`src/rtl/run_ctrl.sv`:
```
// run_ctrl: debug run/step/breakpoint controller that issues CPU start/stop pulses.
// Ports:
//   clk, rst_n              clock, asynchronous active-low reset
//   init_calib_complete     memory calibration done
//   cmd_valid/cmd_ready     command handshake; cmd_op 00 RUN, 01 STOP, 10 STEP, 11 SETBP
//   cmd_adr, cmd_cnt        start/breakpoint address, step count (bit0 = bp enable on SETBP)
//   pc_id, pc_valid_id      ID-stage PC and valid; stall blocks retirement
//   cpu_run_state           CPU running status; cpu_stopping CPU still winding down
//   cpu_start, start_adr    one-cycle start pulse and its address
//   quit_cmd                one-cycle stop pulse
//   bp_hit                  last stop came from the breakpoint (sticky)
//   instr_cnt               retired instructions since the last start
//   ctrl_state              FSM state code
module run_ctrl (
   input  logic        clk,
   input  logic        rst_n,
   input  logic        init_calib_complete,
   input  logic        cmd_valid,
   output logic        cmd_ready,
   input  logic [1:0]  cmd_op,
   input  logic [31:2] cmd_adr,
   input  logic [15:0] cmd_cnt,
   input  logic [31:2] pc_id,
   input  logic        pc_valid_id,
   input  logic        stall,
   input  logic        cpu_run_state,
   input  logic        cpu_stopping,
   output logic        cpu_start,
   output logic [31:2] start_adr,
   output logic        quit_cmd,
   output logic        bp_hit,
   output logic [31:0] instr_cnt,
   output logic [2:0]  ctrl_state
);
   localparam logic [2:0] S_IDLE = 3'd0, S_WAIT = 3'd1, S_RUN = 3'd2, S_STEP = 3'd3, S_STOP = 3'd4;
   logic [2:0]  state, state_nxt;
   logic        start_nxt, quit_nxt;
   logic        rdy, dw, lo, pend_step, bp_en;
   logic [31:2] bp_adr;
   logic [15:0] step_cnt;
   logic        acc, ret, is_go, op_stop, op_step, run_like, bp_match, stop_any, abort, go_acc;
   assign acc      = cmd_valid & cmd_ready;
   assign ret      = pc_valid_id & ~stall;
   assign is_go    = ~cmd_op[0];
   assign op_step  = cmd_op == 2'b10;
   assign op_stop  = cmd_op == 2'b01;
   assign run_like = (state == S_RUN) | (state == S_STEP);
   assign bp_match = ret & bp_en & (pc_id == bp_adr);
   assign stop_any = (acc & op_stop) | bp_match | ((state == S_STEP) & ret & (step_cnt == 16'd1));
   // Lost calibration or a CPU that never reports running abandons the run silently.
   assign abort    = ~init_calib_complete | (~cpu_start & ~cpu_run_state & lo);
   assign go_acc   = acc & is_go & (state == S_IDLE);
   always_ff @(posedge clk or negedge rst_n)
      if (!rst_n) state <= S_IDLE;
      else state <= state_nxt;
   always_comb begin
      state_nxt = S_IDLE;
      start_nxt = 1'b0;
      quit_nxt  = 1'b0;
      case (state)
         S_IDLE: begin
            state_nxt = go_acc ? (init_calib_complete ? (op_step ? S_STEP : S_RUN) : S_WAIT) : S_IDLE;
            start_nxt = go_acc & init_calib_complete;
         end
         S_WAIT: begin
            state_nxt = (acc & op_stop) ? S_IDLE : init_calib_complete ? (pend_step ? S_STEP : S_RUN) : S_WAIT;
            start_nxt = ~(acc & op_stop) & init_calib_complete;
         end
         S_RUN, S_STEP: begin
            state_nxt = abort ? S_IDLE : stop_any ? S_STOP : state;
            quit_nxt  = ~abort & stop_any;
         end
         S_STOP: state_nxt = (dw & ~cpu_stopping) ? S_IDLE : S_STOP;
         default: state_nxt = S_IDLE;
      endcase
   end
   always_comb begin
      cmd_ready  = rdy & (state != S_STOP);
      ctrl_state = state;
   end
   always_ff @(posedge clk or negedge rst_n)
      if (!rst_n) begin
         rdy       <= 1'b0;
         cpu_start <= 1'b0;
         quit_cmd  <= 1'b0;
         dw        <= 1'b0;
         lo        <= 1'b0;
         pend_step <= 1'b0;
         bp_en     <= 1'b0;
         bp_adr    <= '0;
         start_adr <= '0;
         step_cnt  <= '0;
         instr_cnt <= '0;
         bp_hit    <= 1'b0;
      end else begin
         rdy       <= 1'b1;
         cpu_start <= start_nxt;
         quit_cmd  <= quit_nxt;
         // dw marks that STOPPING has already lasted one cycle; lo marks one low run-state cycle.
         dw        <= state == S_STOP;
         lo        <= run_like & ~cpu_start & ~cpu_run_state;
         if (acc & (cmd_op == 2'b11)) begin
            bp_adr <= cmd_adr;
            bp_en  <= cmd_cnt[0];
         end
         if (go_acc) begin
            start_adr <= cmd_adr;
            pend_step <= op_step;
         end
         if (go_acc & op_step) step_cnt <= (cmd_cnt == 16'd0) ? 16'd1 : cmd_cnt;
         else if ((state == S_STEP) & ret & ~stop_any) step_cnt <= step_cnt - 16'd1;
         if (start_nxt) begin
            instr_cnt <= '0;
            bp_hit    <= 1'b0;
         end else begin
            if (run_like & ret) instr_cnt <= instr_cnt + 32'd1;
            if (run_like & ~abort & bp_match) bp_hit <= 1'b1;
         end
      end
endmodule

```
`config.mk`:
```
export PLATFORM = ihp-sg13g2
export DESIGN_NAME = run_ctrl
export DESIGN_NICKNAME = d
export VERILOG_FILES = /design/src/rtl/run_ctrl.sv
export SDC_FILE = /design/constraint.sdc
export NUM_CORES = 1
export LEC_CHECK = 0
export BUFFER_PORTS_ARGS = -buffer_cell sg13g2_buf_2
export CAP_MARGIN = 10
export CELL_PAD_IN_SITES_DETAIL_PLACEMENT = 0
export CELL_PAD_IN_SITES_GLOBAL_PLACEMENT = 1
export CORE_MARGIN = 24
export CORE_UTILIZATION = 44
export CTS_CLUSTER_DIAMETER = 150
export DETAILED_ROUTE_END_ITERATION = 10
export PLACE_DENSITY = 0.91
export SLEW_MARGIN = 0
export SYNTH_ARGS = -nofsm -noshare
export SYNTH_HDL_FRONTEND = slang
export SYNTH_SLANG_ARGS = --single-unit
```
`constraint.sdc`:
```
create_clock -name clk -period 1.55 [get_ports clk]
set_input_delay 0.2325 -clock clk [delete_from_list [all_inputs] [get_ports clk]]
set_output_delay 0.2325 -clock clk [all_outputs]
set_load 0.005 [all_outputs]
```
# Word level (Yosys, flattened, before mapping)

Cells that the tools add are included.

Bits in registers: 119
Input port bits: 86
Output and inout bits: 69
Logic and storage cells: 88

$add $sub $neg: 2
Eq/ne operators: 11
Multiplexer cells: 19
Bitwise gates (word level): 37
Reduce and logical (&&, ||, !) cells: 6

Operators with widths:

| kind                  | number |
|---|---|
| $mux 32               | 2 |
| $mux 16               | 3 |
| $add 32x1->32 const B | 1 |
| $eq 30x30->1          | 1 |
| $and 1x1->1           | 24 |
| $eq 16x1->1 const B   | 1 |
| $logic_not 16->1      | 1 |
| $sub 16x1->16 const B | 1 |
| $pmux 3 s4            | 1 |
| $mux 3                | 3 |
| $not 1->1             | 9 |
| $mux 2                | 4 |
| $eq 3x2->1 const B    | 2 |
| $ne 3x3->1 const B    | 2 |
| $reduce_bool 2->1     | 3 |
| $mux 1                | 5 |
| $eq 2x2->1 const B    | 2 |
| $or 1x1->1            | 4 |
| $eq 3x1->1 const B    | 1 |
| $eq 3x3->1 const B    | 1 |
| $logic_not 3->1       | 1 |
| $eq 2x1->1 const B    | 1 |
| $pmux 1 s2            | 1 |
| $reduce_or 2->1       | 1 |

# Depth between registers and ports, before layout

Gate-level depths: netlist (run 1).

Depth in word-level cells: 10
Depth in mapped cells: 9
Gate-level depth less buffers: 6

# Least setup slack after synthesis (run 1)

OpenSTA, ideal clock, no wires.

Path kind: register to register
From: register step_cnt[6]
To: register step_cnt[1]
Setup time: 122 ps
Data arrival time: 1,159 ps
Data required time: 1,428 ps
Path slack: 269 ps
Cell stages (with the launch flop): 10
Clock period less this slack: 1,281 ps
Cell sequence: dfrbpq_1 buf_8 or4_1 nor4_2 nor2b_2 a22oi_1 buf_4 buf_8 a21o_1 nand4_1

Word-level cells in the longest chain between the ends: 6

Ends and longest elaborated chain:

| item                        | line | source |
|---|---|---|
| start, declared             | 40   | `logic [15:0] step_cnt;` |
| start signal, assigned      | 110  | `if (go_acc & op_step) step_cnt <= (cmd_cnt == 16'd0) ? 16'd1 : cmd_cnt;` |
| start signal, assigned      | 111  | `else if ((state == S_STEP) & ret & ~stop_any) step_cnt <= step_cnt - 16'd1;` |
| $eq 16x1->1                 | 49   | `assign stop_any = (acc & op_stop) \| bp_match \| ((state == S_STEP) & ret & (step_cnt == 16'd1));` |
| $and 1x1->1                 | 49   |  |
| $or 1x1->1                  | 49   |  |
| $not 1->1                   | 111  |  |
| $and 1x1->1                 | 111  |  |
| $reduce_bool 2->1 (no line) | n/a  |  |

No other way between the ends.
A chain may end at the register's enable or synchronous reset.

# Worst setup path after layout (run 1)

From: register instr_cnt[3]
To: register instr_cnt[23]

Word-level cells in the longest chain between the ends: 3

Ends and longest elaborated chain:

| item                   | line | source |
|---|---|---|
| start, declared        | 32   | `output logic [31:0] instr_cnt,` |
| start signal, assigned | 116  | `if (run_like & ret) instr_cnt <= instr_cnt + 32'd1;` |
| $add 32x1->32          | 116  |  |
| $mux 32                | 116  |  |
| $mux 32                | 112  | `if (start_nxt) begin` |

No other way between the ends. The select of a mux whose other input is x is not followed.

==> impl_metrics.json, run 1 <==
{
  "grtUsageTotal_pct": 8.07,
  "postRouteAntennaNets": 0,
  "dieArea_um2": 41600,
  "register_area_um2": 5830,
  "grt_pass1_vias": 5206,
  "min_path_type": "primary input to flip-flop",
  "placed_cells": 739,
  "fmax_ghz": 0.681,
  "grt_overflow": 0,
  "ir_drop_uv": 4100,
  "routed_wl_um": 25000,
  "setup_tns_ns": 0,
  "cts_tree": "done",
  "yosysSeqAreaShare_pct": 54.5,
  "htree_levels": 5,
  "syn_inst": 535,
  "place_ws_ns": -0.0103,
  "worstSetupPathType": "flip-flop to flip-flop",
  "final_cell_mix": "buf_2, dfrbpq_1, buf_1",
  "antennaDiodeCount": 0,
  "clock-root-buffer": "buf_8",
  "clk_pin_slew_ns": 0.02,
  "gp_congestion": 0.552,
  "core_um2": 23500,
  "synth_top_area_share_pct": 54.5,
  "syn_area_um2": 10700,
  "finalSetupViolCount": 0,
  "fin_skew_ns": 0.00708,
  "grt_pass1_wl_um": 38000,
  "ys_ff_latch": 119,
  "num_io_pins": 155,
  "startpoint_type": "flip-flop",
  "cts.sinks": 119,
  "crit_path_frequent_cell": "nand4_1",
  "routed_via_density": 6.13,
  "hold_viol": 0,
  "dieHeight_um": 204,
  "worstSetupStartpoint": "instr_cnt[3]",
  "fin_ws_ns": 0.0821,
  "maxCapViolations": 0,
  "finalNonFillerCells": 801,
  "slowest_stage": "or4_1",
  "rrSetupSlack_ns": 0.08,
  "power_mw": 10.8,
  "drive_gt1_share_pct": 28.7,
  "endpoint": "instr_cnt[23]",
  "synth_cell_type_count": 36,
  "fill_cells": 1159,
  "critPathMaxFanout": 6,
  "status": "complete, but fails checks",
  "rows": 40,
  "leakagePower_nw": 711,
  "fin_crit_sh_pct": 94.7,
  "post-route-drc-count": 0,
  "dpl-instance-area_um2": 12400,
  "synth_top_area_cell": "dfrbpq_1",
  "dpl.hpwl_um": 19800,
  "ys.flop_type": "dfrbpq_1",
  "rsz0062_at_grt": "false",
  "tap_cells": 0,
  "portBuffers": 154,
  "drt-wirelength-per-cell_um": 31.2,
  "hold_slack_ns": 0.0550,
  "rr_startpoint": "instr_cnt[3]",
  "slew_headroom_pct": 89.0,
  "failed_checks": "fanout limit",
  "firstDrtPassIters": 4,
  "cts_buffers": 49,
  "layout_commonest_cell": "buf_2",
  "synth_area_leaders": "dfrbpq_1, mux2_1, xor2_1",
  "initial_core_util_pct": 45.5,
  "rr_worst_depth": 7,
  "clk_latency_ns": 0.36,
  "design_area_um2": 14000,
  "finish.utilization_pct": 59.6,
  "critPathRequiredTime_ns": 1.79,
  "final_nets": 880,
  "die_w_um": 204,
  "cts_buffer_depth": 3,
  "period_minus_slack_ns": 1.47,
  "end_kind": "flip-flop",
  "antenna_found_initial": 0,
  "synthToLayoutAreaGrowth_pct": 31.2,
  "r2r-end": "instr_cnt[23]",
  "max_stage_delay_ns": 0.31,
  "routed-via-count": 4909,
  "drv_fanout": 1,
  "ys_warn_count": 1,
  "power_density_nw_per_um2": 769,
  "hold_buffers": 0,
  "final_max_slew_viol_count": 0,
  "first_iter_violations": 234,
  "grt_max_degree": 17,
  "path_cells": "nand4_1 -> or4_1 -> buf_1 -> nor3_2 -> nand4_1 -> xor2_1 -> nor2_1",
  "syn-num-nets": 621,
  "tightest_slew_ns": 0.275,
  "synth_area_per_cell_um2": 20.0,
  "worstPathArrival_ns": 1.70,
  "multi_input_area_um2": 4540
}
==> cell type report <==
cell class / instances / share of cell area (%)
clock inverter: 9 / 0.349
tie: 1 / 0.0517
sequential: 119 / 41.6
clock buffer: 49 / 10.7
multi-input combinational: 377 / 32.4
inverter: 13 / 0.505
timing repair buffer: 233 / 14.5
==> power by group <==
| group | total, mW | switching [mW] | internal, mW |
|---|---|---|---|
| clock network | 4.27 | 1.20 | 3.07 |
| logic | 1.26 | 0.552 | 0.710 |
| registers | 5.25 | 0.287 | 4.97 |
| total | 10.8 | 2.04 | 8.74 |
==> state kept, by name (all words and copies together) (netlist names) <==
signal,flops
bp_adr,30
bp_en,1
bp_hit,1
cpu_start,1
ctrl_state,3
dw,1
instr_cnt,32
lo,1
pend_step,1
quit_cmd,1
rdy,1
start_adr,30
step_cnt,16
==> Yosys cell counts (all sizes together), types with 10 or more instances <==
library cell / instances
o21ai: 10
xnor2: 26
inv: 13
nand4: 21
a21oi: 11
mux2: 61
xor2: 37
buf: 25
nor3: 14
nor4: 15
dfrbpq: 119
nand3: 34
nand2: 30
nor2: 50
or4: 10
==> worst max-delay path, delay by kind of cell (launching register included) <==
kind	cells	cell delay [ns]
xor+xnor	1	0.13
buf+inv	1	0.11
flops	1	0.22
simple gates	5	0.90
==> layer usage <==
layer,track usage (%),wire length [um],vias to the layer above
Metal4,0,558,0
Metal3,12.1,10400,94
Metal2,21.1,14100,2306
Metal5,0,0,-
Metal1,-,-,2509
==> kinds of logic after synthesis <==
family,synth area share [%]
AO/OA/AOI/OAI,3.65
XOR/XNOR,8.56
buffers and inverters,3.04
flip-flops,54.5
multiplexers,10.4
other,0.0679
AND/OR/NAND/NOR,19.8
==> worst min-delay path by stage <==
stage	start	endpoint	slack [ns]	cells after the start
after floorplan	step_cnt[10]	step_cnt[10]	0.29	2
after global placement	pend_step	pend_step	0.30	1
after detailed placement	pend_step	pend_step	0.30	1
after CTS	cmd_cnt[6]	step_cnt[6]	0.04	3
after global routing	cmd_adr[3]	start_adr[3]	0.04	2
final	cmd_cnt[6]	step_cnt[6]	0.05	3
==> what timing repair did <==
item,4_1_cts,5_1_grt
gates resized for setup,0,1
setup buffers,0,4
setup endpoints to repair,0,8
No activity file was read; power rests on OpenSTA's default activity.
==> run 2: changes to the inputs <==
ABC_CLOCK_PERIOD_IN_PS = 1400   (was unset)
SLEW_MARGIN = 20   (was 0)
clock period = 1.4 ns   (was 1.55 ns; I/O delays follow)
==> impl_metrics.json, run 2 (synthesized netlist as in run 1, its figures left out) <==
{
  "grt_max_degree": 17,
  "cts_buffer_depth": 3,
  "hold_depth": 3,
  "grt_pass1_vias": 5478,
  "worstSetupPathType": "flip-flop to flip-flop",
  "rr_worst_depth": 7,
  "gp_congestion": 0.555,
  "placed_cells": 771,
  "fmax_ghz": 0.708,
  "final_nets": 925,
  "routed_via_density": 6.05,
  "failed_checks": "fanout limit, setup timing",
  "drt-wirelength-per-cell_um": 31.6,
  "ir_drop_uv": 25400,
  "path_cells": "nand4_1 -> or4_1 -> nor4_2 -> buf_2 -> and4_1 -> xnor2_1 -> nor2_1",
  "finalSetupViolCount": 1,
  "rr_startpoint": "instr_cnt[0]",
  "layout_commonest_cell": "buf_2",
  "worstHoldStart": "cmd_cnt[6]",
  "critPathRequiredTime_ns": 1.65,
  "rsz0062_at_grt": "true",
  "grt_overflow": 0,
  "core_um2": 23500,
  "crit_buf_inv": 1,
  "cts_buffers": 49,
  "worstPathArrival_ns": 1.66,
  "tap_cells": 0,
  "fin_skew_ns": 0.00512,
  "hold_end": "step_cnt[6]",
  "fin_ws_ns": -0.0129,
  "dieArea_um2": 41600,
  "grtUsageTotal_pct": 8.50,
  "antennaDiodeCount": 0,
  "dpl.hpwl_um": 21000,
  "hold_viol": 0,
  "clk_pin_slew_ns": 0.02,
  "die_w_um": 204,
  "tightest_slew_ns": 0.269,
  "largest-register": "instr_cnt",
  "num_io_pins": 155,
  "drive_gt1_share_pct": 32.4,
  "post-route-drc-count": 0,
  "startpoint_type": "flip-flop",
  "max_stage_delay_ns": 0.31,
  "crit_family": "simple AND/OR/NAND/NOR gates",
  "antenna_found_initial": 0,
  "routed-via-count": 5121,
  "finalNonFillerCells": 846,
  "final_max_slew_viol_count": 0,
  "largest_reg_flops": 32,
  "critPathMaxFanout": 3,
  "initial_core_util_pct": 45.5,
  "slowest_stage": "or4_1",
  "r2r-end": "instr_cnt[29]",
  "period_minus_slack_ns": 1.41,
  "htree_levels": 5,
  "min_path_type": "primary input to flip-flop",
  "clock-root-buffer": "buf_8",
  "maxCapViolations": 0,
  "routed_wl_um": 26700,
  "final_cell_mix": "buf_2, dfrbpq_1, buf_1",
  "postRouteAntennaNets": 0,
  "cts.sinks": 119,
  "leakagePower_nw": 680,
  "clk_latency_ns": 0.36,
  "fill_cells": 1168,
  "firstDrtPassIters": 4,
  "dieHeight_um": 204,
  "power_density_nw_per_um2": 831,
  "rrSetupSlack_ns": -0.01,
  "drv_fanout": 1,
  "cts_tree": "done",
  "status": "complete, but fails checks",
  "grt_pass1_wl_um": 40000,
  "rows": 40,
  "portBuffers": 154,
  "synthToLayoutAreaGrowth_pct": 35.9,
  "fin_crit_sh_pct": 101,
  "largestRegisters": "instr_cnt: 32 flops, bp_adr: 30 flops, start_adr: 30 flops",
  "first_iter_violations": 338,
  "place_ws_ns": -0.121,
  "slew_headroom_pct": 89.3,
  "end_kind": "flip-flop"
}
-- run 2: cell count changes in the layout (fill, tap and decap cells not counted), sizes merged --
| cell | before | now |
|---|---|---|
| buf | 282 | 327 |
-- run 2: area by class of cell --
class | count | area [um2] | share of cell area, %
flip-flops and latches | 119 | 5850 | 40.3
repair buffers | 278 | 2470 | 17.0
inverters | 13 | 70.8 | 0.487
clock buffers | 49 | 1500 | 10.4
tie cells | 1 | 7.26 | 0.0500
clock inverters | 9 | 49.0 | 0.337
multi-input cells | 377 | 4570 | 31.5
-- run 2: worst max-delay path by stage --
stage            startpoint            end  cells after the start
5_1_grt          bp_adr[21]    step_cnt[5]                      8
4_1_cts        instr_cnt[3]  instr_cnt[16]                      8
3_5_place_dp          stall    step_cnt[1]                     10
3_3_place_gp          stall    step_cnt[2]                      9
6_report       instr_cnt[0]  instr_cnt[29]                      7
2_1_floorplan   step_cnt[6]    step_cnt[1]                      9
-- run 2: worst register-to-register path, stage by stage, from the launching register on --
cell	delay, ns
dfrbpq_2	0.19
nand4_1	0.14
or4_1	0.31
nor4_2	0.21
buf_2	0.14
and4_1	0.17
xnor2_1	0.10
nor2_1	0.04
-- run 2: per-layer routing --
layer   global-route usage, %  up-vias  routed length (um)
Metal5                      0        -                   0
Metal4                  0.538        0                1110
Metal3                   12.2      134               10700
Metal2                   22.4     2390               14900
Metal1                      -     2597                   -
-- run 2: power breakdown --
part	internal, mW	switching, mW
clock	3.40	1.35
sequential	5.51	0.284
combinational	0.837	0.694
-- run 2: timing repair --
action                     in CTS  in global routing
hold buffers                    0                  0
setup buffers                   3                 15
setup endpoints to repair      21                 66
pin swaps                       3                 30
resized for setup               4                 30
-- run 2: per-stage QoR --
step	util, %	area (um2)	power [mW]	setup TNS [ns]	hold slack, ns
floorplan	-	10700	6.51	0	0.291
global placement	54.1	12700	7.23	-0.819	0.300
detailed placement	54.1	12700	7.31	-1.94	0.308
CTS	60.9	14300	12.1	-0.0184	0.00913
global route	61.8	14500	12.5	-1.53	0.00694
finish	61.8	14500	12.1	-0.0129	0.0266
==> run 3: changes to the inputs <==
==> constraint.sdc (replaced) <==
create_clock -name clk -period 1.4 [get_ports clk]
set_input_delay 0.07 -clock clk [delete_from_list [all_inputs] [get_ports clk]]
set_output_delay 0.07 -clock clk [all_outputs]
set_load 0.005 [all_outputs]
==> impl_metrics.json, run 3 (synthesized netlist as in run 1, its figures left out) <==
{
  "dieHeight_um": 204,
  "finalNonFillerCells": 880,
  "crit_path_frequent_cell": "nor4_2",
  "cts_buffers": 49,
  "largest-register": "instr_cnt",
  "grt_max_degree": 17,
  "core_um2": 23500,
  "finalSetupViolCount": 0,
  "cts_tree": "done",
  "fill_cells": 1080,
  "slew_headroom_pct": 88.8,
  "worstSetupPathType": "flip-flop to flip-flop",
  "post-route-drc-count": 0,
  "routed_wl_um": 27200,
  "slowest_stage": "nor4_2",
  "num_io_pins": 155,
  "worstPathArrival_ns": 1.61,
  "synthToLayoutAreaGrowth_pct": 42.3,
  "clock-root-buffer": "buf_8",
  "fin_crit_sh_pct": 99.1,
  "critPathRequiredTime_ns": 1.62,
  "placed_cells": 755,
  "period_minus_slack_ns": 1.39,
  "ir_drop_uv": 7580,
  "final_nets": 959,
  "failed_checks": "fanout limit",
  "power_mw": 12.2,
  "fin_skew_ns": 0.00378,
  "maxCapViolations": 0,
  "hold_viol": 0,
  "tightest_slew_ns": 0.282,
  "power_density_nw_per_um2": 799,
  "cts_buffer_depth": 3,
  "layout_commonest_cell": "buf_2",
  "drv_fanout": 1,
  "register_area_um2": 5840,
  "critPathMaxFanout": 8,
  "rows": 40,
  "dieArea_um2": 41600,
  "final_max_slew_viol_count": 0,
  "portBuffers": 154,
  "htree_levels": 5,
  "clk_latency_ns": 0.36,
  "first_iter_violations": 262,
  "path_cells": "xnor2_1 -> nand4_1 -> buf_2 -> nor4_2 -> a22oi_1 -> buf_4 -> and4_1 -> nor4_2",
  "largestRegisters": "instr_cnt: 32 flops, bp_adr: 30 flops, start_adr: 30 flops",
  "startpoint_type": "flip-flop",
  "routed-via-count": 5344,
  "die_w_um": 204,
  "grtUsageTotal_pct": 8.51,
  "drive_gt1_share_pct": 29.2,
  "end_kind": "flip-flop",
  "drt-wirelength-per-cell_um": 31.0,
  "dpl.hpwl_um": 20000,
  "max_stage_delay_ns": 0.21,
  "largest_reg_flops": 32,
  "antenna_found_initial": 0,
  "clk_pin_slew_ns": 0.02,
  "tap_cells": 0,
  "grt_pass1_vias": 5459,
  "crit_family": "simple AND/OR/NAND/NOR gates",
  "postRouteAntennaNets": 0,
  "fmax_ghz": 0.721,
  "initial_core_util_pct": 45.5,
  "rsz0062_at_grt": "true",
  "gp_congestion": 0.553,
  "status": "complete, but fails checks",
  "routed_via_density": 6.07,
  "grt_pass1_wl_um": 40000,
  "firstDrtPassIters": 4,
  "grt_overflow": 0,
  "cts.sinks": 119,
  "min_path_type": "primary input to flip-flop",
  "hold_slack_ns": 0.0647,
  "multi_input_area_um2": 4570,
  "final_cell_mix": "buf_2, dfrbpq_1, buf_1",
  "antennaDiodeCount": 0,
  "leakagePower_nw": 663,
  "crit_buf_inv": 2
}
run 3: changes by cell type in the layout (fill, tap and decap cells not counted), moves of 2 or more:
cell	change
buf_2	-7
dlygate4sd3_1	+52
buf_4	-2
buf_1	-10
nand2_2	-3
nand2_1	+3
dfrbpq_1	+8
dfrbpq_2	-8
run 3: report_power, final:
group	internal, mW	switching (mW)
sequential	5.50	0.285
combinational	0.894	0.714
clock	3.40	1.37
total	9.79	2.37
run 3: layout make-up:
type	instances	share of cell area, %
flip-flops and latches	119	38.4
multi-input cells	377	30.0
repair buffers	312	20.9
clock buffers	49	9.89
inverters	13	0.465
clock inverters	9	0.322
tie cells	1	0.0477
run 3: tightest hold or removal path, stage by stage:
cell,delay (ns)
buf_2,0.07
nand3_1,0.07
or3_1,0.11
a21oi_2,0.07
run 3: worst paths after layout:
| check | start | end | slack (ns) | depth (start not counted) |
|---|---|---|---|---|
| max in group asynchronous | rst_n | start_adr[23] | 0.47 | 4 |
| setup / recovery | bp_adr[24] | step_cnt[2] | 0.01 | 8 |
| setup reg to reg | bp_adr[24] | step_cnt[2] | 0.01 | 8 |
| min in group asynchronous | rst_n | cpu_start | 0.37 | 2 |
| hold / removal | cmd_valid | quit_cmd | 0.06 | 4 |
| hold reg to reg | pend_step | pend_step | 0.31 | 1 |
run 3: metrics by stage:
step,worst slack (ns),TNS [ns],instance area [um2],utilization (%)
final,0.0125,0,15200,64.7
after global routing,-0.0813,-0.747,15200,64.7
after CTS,0.0142,0,15000,63.9
after detailed placement,-0.0466,-0.0556,12600,53.5
after global placement,-0.0462,-0.0822,12600,53.5
after floorplan,0.119,0,10700,-
run 3: timing repair:
item | 4_1_cts | 5_1_grt
setup buffers | 2 | 13
setup endpoints to repair | 4 | 44
pin swaps | 2 | 16
hold buffers | 52 | 0
hold endpoints to repair | 81 | 0
gates resized for setup | 1 | 20
run 3: metal layers:
metal / up-vias / part of all wire [%] / global-route usage (%) / routed length, um
Metal5: - / 0 / 0 / 0
Metal2: 2515 / 57 / 23.1 / 15500
Metal1: 2667 / - / - / -
Metal4: 0 / 4.8 / 0.337 / 1310
Metal3: 162 / 38 / 11.9 / 10500
